===== config.mk =====
export PLATFORM = ihp-sg13g2
export DESIGN_NAME = regset6_exec_ctrl_flat
export DESIGN_NICKNAME = d
export VERILOG_FILES = /design/src/rtl/regset6_exec_ctrl_pkg.sv /design/src/rtl/regset6_exec_ctrl_if.sv /design/src/rtl/regset6_exec_ctrl_alu4.sv /design/src/rtl/regset6_exec_ctrl.sv /design/src/flat_wrapper.sv
export SDC_FILE = /design/constraint.sdc
export NUM_CORES = 1
export LEC_CHECK = 0
export BUFFER_PORTS_ARGS = -buffer_cell sg13g2_buf_2
export CAP_MARGIN = 0
export CORE_MARGIN = 20
export CORE_UTILIZATION = 51
export DETAILED_ROUTE_END_ITERATION = 10
export PLACE_DENSITY = 0.88
export SLEW_MARGIN = 20
export SYNTH_ARGS = -nofsm -noshare
export SYNTH_HDL_FRONTEND = slang
export SYNTH_SLANG_ARGS = --single-unit

===== constraint.sdc =====
create_clock -name clock -period 2.1 [get_ports clock]
set_clock_uncertainty 0.05 [all_clocks]
set_input_delay 0.21 -clock clock [delete_from_list [all_inputs] [get_ports clock]]
set_output_delay 0.21 -clock clock [all_outputs]
set_load 0.02 [all_outputs]

===== src/rtl/regset6_exec_ctrl_pkg.sv =====
// Shared constants, opcodes, FSM states and instruction layout
// for the regset6 execute/writeback controller.
package regset6_pkg;

  localparam int DATA_W  = 4;
  localparam int NREGS   = 6;
  localparam int IDX_W   = 3;
  localparam int OP_W    = 3;

  localparam int OP_LSB  = 13;
  localparam int RD_LSB  = 10;
  localparam int RA_LSB  = 7;
  localparam int RB_LSB  = 4;
  localparam int IMM_LSB = 0;

  typedef enum logic [OP_W-1:0] {
    OP_ADD  = 3'd0,
    OP_SUB  = 3'd1,
    OP_AND  = 3'd2,
    OP_OR   = 3'd3,
    OP_XOR  = 3'd4,
    OP_LDI  = 3'd5,
    OP_ADDI = 3'd6,
    OP_NOP  = 3'd7
  } op_e;

  typedef enum logic [1:0] {
    S_IDLE,
    S_READ,
    S_EXEC,
    S_WB
  } state_e;

  typedef struct packed {
    op_e               op;
    logic [IDX_W-1:0]  rd;
    logic [IDX_W-1:0]  ra;
    logic [IDX_W-1:0]  rb;
    logic [DATA_W-1:0] imm;
  } instr_t;

  function automatic logic bad_idx(
    input logic [IDX_W-1:0] i
  );
    return i >= IDX_W'(NREGS);
  endfunction

  // rd is always checked; ra/rb only where the op reads them
  function automatic logic illegal(
    input instr_t i
  );
    logic use_ra;
    logic use_rb;
    use_ra = !(i.op inside {OP_LDI, OP_NOP});
    use_rb = i.op inside {OP_ADD, OP_SUB,
                          OP_AND, OP_OR,
                          OP_XOR};
    return bad_idx(i.rd)
        || (use_ra && bad_idx(i.ra))
        || (use_rb && bad_idx(i.rb));
  endfunction

endpackage


===== src/rtl/regset6_exec_ctrl_if.sv =====
// Instruction handshake plus register-set
// read/write bus seen by the controller.
interface regset6_exec_ctrl_if;
  import regset6_pkg::*;

  logic              instr_valid;
  logic [15:0]       instr;
  logic              instr_ready;
  logic [IDX_W-1:0]  RA;
  logic [IDX_W-1:0]  RB;
  logic [DATA_W-1:0] A;
  logic [DATA_W-1:0] B;
  logic [IDX_W-1:0]  WR;
  logic [DATA_W-1:0] WRD;
  logic              Reg_EN;
  logic              done;
  logic              err;
  logic              carry;
  logic              zero;

  modport slave (
    input  instr_valid, instr, A, B,
    output instr_ready, RA, RB,
    output WR, WRD, Reg_EN,
    output done, err, carry, zero
  );

  modport master (
    output instr_valid, instr, A, B,
    input  instr_ready, RA, RB,
    input  WR, WRD, Reg_EN,
    input  done, err, carry, zero
  );

endinterface


===== src/rtl/regset6_exec_ctrl_alu4.sv =====
// 4-bit combinational ALU; carry is bit 4 of a
// 5-bit sum, so logic ops report carry=0.
module alu4
  import regset6_pkg::*;
(
  input  op_e               op_i,
  input  logic [DATA_W-1:0] a_i,
  input  logic [DATA_W-1:0] b_i,
  input  logic [DATA_W-1:0] imm_i,
  output logic [DATA_W-1:0] result_o,
  output logic              carry_o,
  output logic              zero_o
);

  logic [DATA_W:0] sum;

  always_comb begin
    sum = '0;
    unique case (op_i)
      OP_ADD:  sum = {1'b0, a_i} + {1'b0, b_i};
      OP_SUB:  sum = {1'b0, a_i} + {1'b0, ~b_i}
                   + (DATA_W+1)'(1);
      OP_AND:  sum = {1'b0, a_i & b_i};
      OP_OR:   sum = {1'b0, a_i | b_i};
      OP_XOR:  sum = {1'b0, a_i ^ b_i};
      OP_LDI:  sum = {1'b0, imm_i};
      OP_ADDI: sum = {1'b0, a_i} + {1'b0, imm_i};
      OP_NOP:  sum = '0;
    endcase
    result_o = sum[DATA_W-1:0];
    carry_o  = sum[DATA_W];
    zero_o   = (sum[DATA_W-1:0] == '0);
  end

endmodule


===== src/rtl/regset6_exec_ctrl.sv =====
// Four-state execute/writeback controller in front of
// the 6x4 register set; every output is a flop.
module regset6_exec_ctrl
  import regset6_pkg::*;
(
  input logic               clock,
  input logic               reset_n,
  regset6_exec_ctrl_if.slave bus
);

  state_e            state_q, state_d;
  instr_t            ins_q, ins_d;
  logic [DATA_W-1:0] a_q, a_d, b_q, b_d;
  logic              cres_q, cres_d;
  logic              zres_q, zres_d;
  logic              rdy_q, rdy_d;
  logic [IDX_W-1:0]  ra_q, ra_d, rb_q, rb_d;
  logic [IDX_W-1:0]  wr_q, wr_d;
  logic [DATA_W-1:0] wrd_q, wrd_d;
  logic              ren_q, ren_d;
  logic              done_q, done_d;
  logic              err_q, err_d;
  logic              cy_q, cy_d;
  logic              zf_q, zf_d;

  logic [DATA_W-1:0] alu_res;
  logic              alu_c, alu_z;
  logic              ill;

  alu4 u_alu (
    .op_i     (ins_q.op),
    .a_i      (a_q),
    .b_i      (b_q),
    .imm_i    (ins_q.imm),
    .result_o (alu_res),
    .carry_o  (alu_c),
    .zero_o   (alu_z)
  );

  assign ill = illegal(ins_q);

  always_comb begin
    state_d = state_q;
    ins_d   = ins_q;
    a_d     = a_q;
    b_d     = b_q;
    cres_d  = cres_q;
    zres_d  = zres_q;
    ra_d    = ra_q;
    rb_d    = rb_q;
    wr_d    = wr_q;
    wrd_d   = wrd_q;
    ren_d   = 1'b0;
    done_d  = 1'b0;
    err_d   = 1'b0;
    cy_d    = cy_q;
    zf_d    = zf_q;
    unique case (state_q)
      S_IDLE: begin
        // rdy_q also masks the first cycle after reset
        if (rdy_q && bus.instr_valid) begin
          state_d   = S_READ;
          ins_d.op  = op_e'(bus.instr[OP_LSB +: OP_W]);
          ins_d.rd  = bus.instr[RD_LSB +: IDX_W];
          ins_d.ra  = bus.instr[RA_LSB +: IDX_W];
          ins_d.rb  = bus.instr[RB_LSB +: IDX_W];
          ins_d.imm = bus.instr[IMM_LSB +: DATA_W];
          ra_d      = ins_d.ra;
          rb_d      = ins_d.rb;
        end
      end
      S_READ: begin
        a_d     = bus.A;
        b_d     = bus.B;
        state_d = S_EXEC;
      end
      S_EXEC: begin
        state_d = S_WB;
        done_d  = 1'b1;
        err_d   = ill;
        ren_d   = !ill && (ins_q.op != OP_NOP);
        cres_d  = alu_c;
        zres_d  = alu_z;
        if (ren_d) begin
          wr_d  = ins_q.rd;
          wrd_d = alu_res;
        end
      end
      S_WB: begin
        state_d = S_IDLE;
        if (ren_q) begin
          cy_d = cres_q;
          zf_d = zres_q;
        end
      end
      default: state_d = S_IDLE;
    endcase
    rdy_d = (state_d == S_IDLE);
  end

  always_ff @(posedge clock or negedge reset_n) begin
    if (!reset_n) state_q <= S_IDLE;
    else          state_q <= state_d;
  end

  always_ff @(posedge clock or negedge reset_n) begin
    if (!reset_n) begin
      ins_q  <= '0;
      a_q    <= '0;
      b_q    <= '0;
      cres_q <= 1'b0;
      zres_q <= 1'b0;
      rdy_q  <= 1'b0;
      ra_q   <= '0;
      rb_q   <= '0;
      wr_q   <= '0;
      wrd_q  <= '0;
      ren_q  <= 1'b0;
      done_q <= 1'b0;
      err_q  <= 1'b0;
      cy_q   <= 1'b0;
      zf_q   <= 1'b0;
    end else begin
      ins_q  <= ins_d;
      a_q    <= a_d;
      b_q    <= b_d;
      cres_q <= cres_d;
      zres_q <= zres_d;
      rdy_q  <= rdy_d;
      ra_q   <= ra_d;
      rb_q   <= rb_d;
      wr_q   <= wr_d;
      wrd_q  <= wrd_d;
      ren_q  <= ren_d;
      done_q <= done_d;
      err_q  <= err_d;
      cy_q   <= cy_d;
      zf_q   <= zf_d;
    end
  end

  assign bus.instr_ready = rdy_q;
  assign bus.RA          = ra_q;
  assign bus.RB          = rb_q;
  assign bus.WR          = wr_q;
  assign bus.WRD         = wrd_q;
  assign bus.Reg_EN      = ren_q;
  assign bus.done        = done_q;
  assign bus.err         = err_q;
  assign bus.carry       = cy_q;
  assign bus.zero        = zf_q;

endmodule

===== src/flat_wrapper.sv =====
// flat-port wrapper written by rule: the top's interface ports become plain ports
module regset6_exec_ctrl_flat import regset6_pkg::*;
  (clock, reset_n, bus_instr_valid, bus_instr, bus_A, bus_B, bus_instr_ready, bus_RA, bus_RB, bus_WR, bus_WRD, bus_Reg_EN, bus_done, bus_err, bus_carry, bus_zero);
  regset6_exec_ctrl_if bus_i ();
  input logic clock;
  input logic reset_n;
  input wire logic [$bits(bus_i.instr_valid)-1:0] bus_instr_valid;
  input wire logic [$bits(bus_i.instr)-1:0] bus_instr;
  input wire logic [$bits(bus_i.A)-1:0] bus_A;
  input wire logic [$bits(bus_i.B)-1:0] bus_B;
  output wire logic [$bits(bus_i.instr_ready)-1:0] bus_instr_ready;
  output wire logic [$bits(bus_i.RA)-1:0] bus_RA;
  output wire logic [$bits(bus_i.RB)-1:0] bus_RB;
  output wire logic [$bits(bus_i.WR)-1:0] bus_WR;
  output wire logic [$bits(bus_i.WRD)-1:0] bus_WRD;
  output wire logic [$bits(bus_i.Reg_EN)-1:0] bus_Reg_EN;
  output wire logic [$bits(bus_i.done)-1:0] bus_done;
  output wire logic [$bits(bus_i.err)-1:0] bus_err;
  output wire logic [$bits(bus_i.carry)-1:0] bus_carry;
  output wire logic [$bits(bus_i.zero)-1:0] bus_zero;
  assign bus_i.instr_valid = bus_instr_valid;
  assign bus_i.instr = bus_instr;
  assign bus_i.A = bus_A;
  assign bus_i.B = bus_B;
  assign bus_instr_ready = bus_i.instr_ready;
  assign bus_RA = bus_i.RA;
  assign bus_RB = bus_i.RB;
  assign bus_WR = bus_i.WR;
  assign bus_WRD = bus_i.WRD;
  assign bus_Reg_EN = bus_i.Reg_EN;
  assign bus_done = bus_i.done;
  assign bus_err = bus_i.err;
  assign bus_carry = bus_i.carry;
  assign bus_zero = bus_i.zero;
  regset6_exec_ctrl u_core (.clock(clock), .reset_n(reset_n), .bus(bus_i));
endmodule

==> metrics.txt <==
Critical-path top delay cell=nand3b_1; Reg clk slew, reported paths=40 ps; Tmin final=~1700 ps; Max FO, Critical Path=8; Startpoint Class=flop; Gates resized, CTS repair=0; largest net degree at the start of global routing=9; share of the synthesized area in the top cell type=50.2%; Max stage delay on crit path=300 ps; Final Max Slew Viols=0; htree depth=3; count leader, synth=dfrbpq_1; TritonCTS clock tree=built; Critical R2R Launch=u_core.ins_q[14]; area of the multi-input gates=between 1500 and 2000 sq um; Power Total=3570 uW; Syn Nets=243; Pwr Density=794 nW/um^2; Hold Path Class=input pin to flop; global-route wire length before repair=11,200 microns; Final Hold Fails=0; Ports=46; WL/cell=25.2 microns; max_cap viols=0; register area=approximately 2000 sq um; Worst Slack Setup Final=359 ps; Slew @ Worst Pin=just over 400 ps; Cells after Synth=216; Avg Inst Size Synth=between 15 and 20 sq um; DRC viols=0; Core ar.=7340 sq um; post-CTS setup buffers=0; Synth area leader=dfrbpq_1; fin util=61.3%; number of global-route vias before repair=1,781; Crit. Startpoint=u_core.ins_q[14]; Iteration-0 DRC Markers=107; Fmax achieved=approximately 0.57 GHz; Synth Cell Area=~4000 sq um; GRT overflow=0; VDD IR-drop max=4.46 mV; Clock Latency Late Sink=220 ps; YS warnings=1; vias=1,680; Setup Viol. Count Final=0; Tcrit/Tclk final=82.9%; Hold Path Origin=bus_B[1]; post-route ant nets=0; CP Capture Type=flop; DR pass1 iterations=4; sequential area share after synthesis=between 50% and 60%; Die Footprint=16,500 sq um; CTS Buffer Depth=2; share of cells above drive strength 1=22.9%; fin nets=297; initial antenna violation count=0; initial core utilization=54.4%; Relative slew margins=83.9%; DIE WIDTH=129 microns; worst path cell trace=nand3b_1 > buf_1 > nor3_1 > nor3_1 > a221oi_1 > mux2_1 > nand4_1 > mux2_1; Rows=22; Routed WL=around 6900 microns; clock root cell=buf_4; DP HPWL=5660 microns; max-fanout violation count=0; synth top area cells=dfrbpq_1 50%, mux2_1 14%, o21ai_1 4.1%; IO buf count=45; Commonest cells post-synth=41 x dfrbpq_1, 30 x mux2_1, 22 x nand2_1; status=complete, no violations; RSZ-0062 raised after global routing=false; via/cell ratio=6.11; n_taps=0; Layout fillers=378; setup TNS=0 ps; critical path required time=2160 ps; Total Routing Usage GR=6.19%; Leak=between 0.2 and 0.25 uW; Hold WS=between 90 and 100 ps; critical path class=flop to flop; pre-CTS setup slack=381 ps; Die Y=129 microns; Distinct cells, synth=27; #FFs+latches synth=41; Area Growth Syn to Fin=12.5%; Sink Count=41; Num CTS Buffers=9; WP data arrival=~1800 ps; Main synth FF type=dfrbpq_1; GP Congestion=0.493; Antenna Diode Count=0; Post-CTS Hold Fix Bufs=0
==> registers in the layout, summed over array words and instances, names as in the netlist <==
name,flops
u_core.ins_q,13
u_core.a_q,4
u_core.b_q,4
u_core.bus.WRD,4
u_core.bus.RA,3
u_core.bus.WR,3
u_core.state_q,2
u_core.bus.Reg_EN,1
u_core.bus.carry,1
u_core.bus.done,1
u_core.bus.err,1
u_core.bus.instr_ready,1
u_core.bus.zero,1
u_core.cres_q,1
u_core.zres_q,1
==> cell families (layout without fill, tap and decap cells) <==
group | count (synthesis) | count (layout) | share of synthesized area (%)
compound gates | 35 | 35 | 8.75
xor+xnor | 10 | 10 | 3.63
buf+inv | 25 | 84 | 5.76
flops | 41 | 41 | 50.2
mux | 36 | 36 | 16.6
simple gates | 69 | 69 | 15.0
==> metrics by stage <==
stage | area (sq um) | cells
2_1_floorplan | 4000 | 216
3_3_place_gp | 4330 | 259
3_5_place_dp | 4330 | 259
4_1_cts | 4500 | 275
5_1_grt | 4500 | 275
6_report | 4500 | 275
==> path summary, 6_finish.rpt <==
check | end | slack [ps] | cells after the start
setup / recovery | u_core.bus.WRD[3] | 360 | 8
hold / removal | u_core.b_q[1] | 90 | 3
setup reg to reg | u_core.bus.WRD[3] | 360 | 8
hold reg to reg | u_core.bus.WRD[0] | 240 | 2
max in group asynchronous | u_core.bus.WRD[1] | 1350 | 3
min in group asynchronous | u_core.a_q[2] | 130 | 1
==> worst max-delay path: cells and delay by family, from the launching register on <==
| kind | cells | cell delay, ps |
|---|---|---|
| flip-flops | 1 | 250 |
| buffers and inverters | 1 | 190 |
| AND/OR/NAND/NOR | 4 | 580 |
| multiplexers | 2 | 310 |
| AO/OA/AOI/OAI | 1 | 250 |
==> report_power, final <==
group	switching [uW]	internal, uW
Sequential	204	1580
Clock	170	167
Combinational	730	726
==> metal layers <==
layer / wire length [microns] / share of wire, % / vias to the layer above / GRT usage [%]
Metal2: 3640 / 52 / 760 / 15.2
Metal5: 0 / 0 / - / 0
Metal1: - / - / 890 / -
Metal3: 3120 / 45 / 30 / 10.1
Metal4: 178 / 2.6 / 0 / 0
==> cell type report <==
| class | instances | share of cell area [%] |
|---|---|---|
| Sequential cell | 41 | 44.6 |
| Multi-Input combinational cell | 150 | 39.1 |
| Timing Repair Buffer | 59 | 11.4 |
| Clock buffer | 9 | 2.90 |
| Inverter | 9 | 1.13 |
| Clock inverter | 7 | 0.847 |
==> cell usage in the layout (no fill, tap or decap), types with 2 or more instances in the layout <==
cell type   n
buf_2      46
dfrbpq_1   41
mux2_1     30
nand2_1    22
o21ai_1    18
inv_1      15
buf_1      13
nor2_1      9
buf_4       9
a21oi_1     8
nand2b_1    6
nor3_1      6
nand3_1     6
mux2_2      6
nor2b_1     5
and2_1      5
xor2_1      5
xnor2_1     5
a221oi_1    4
a22oi_1     4
nand3b_1    3
or2_1       2
or4_1       2
nand4_1     2
Power figures use the tool's default switching activity.
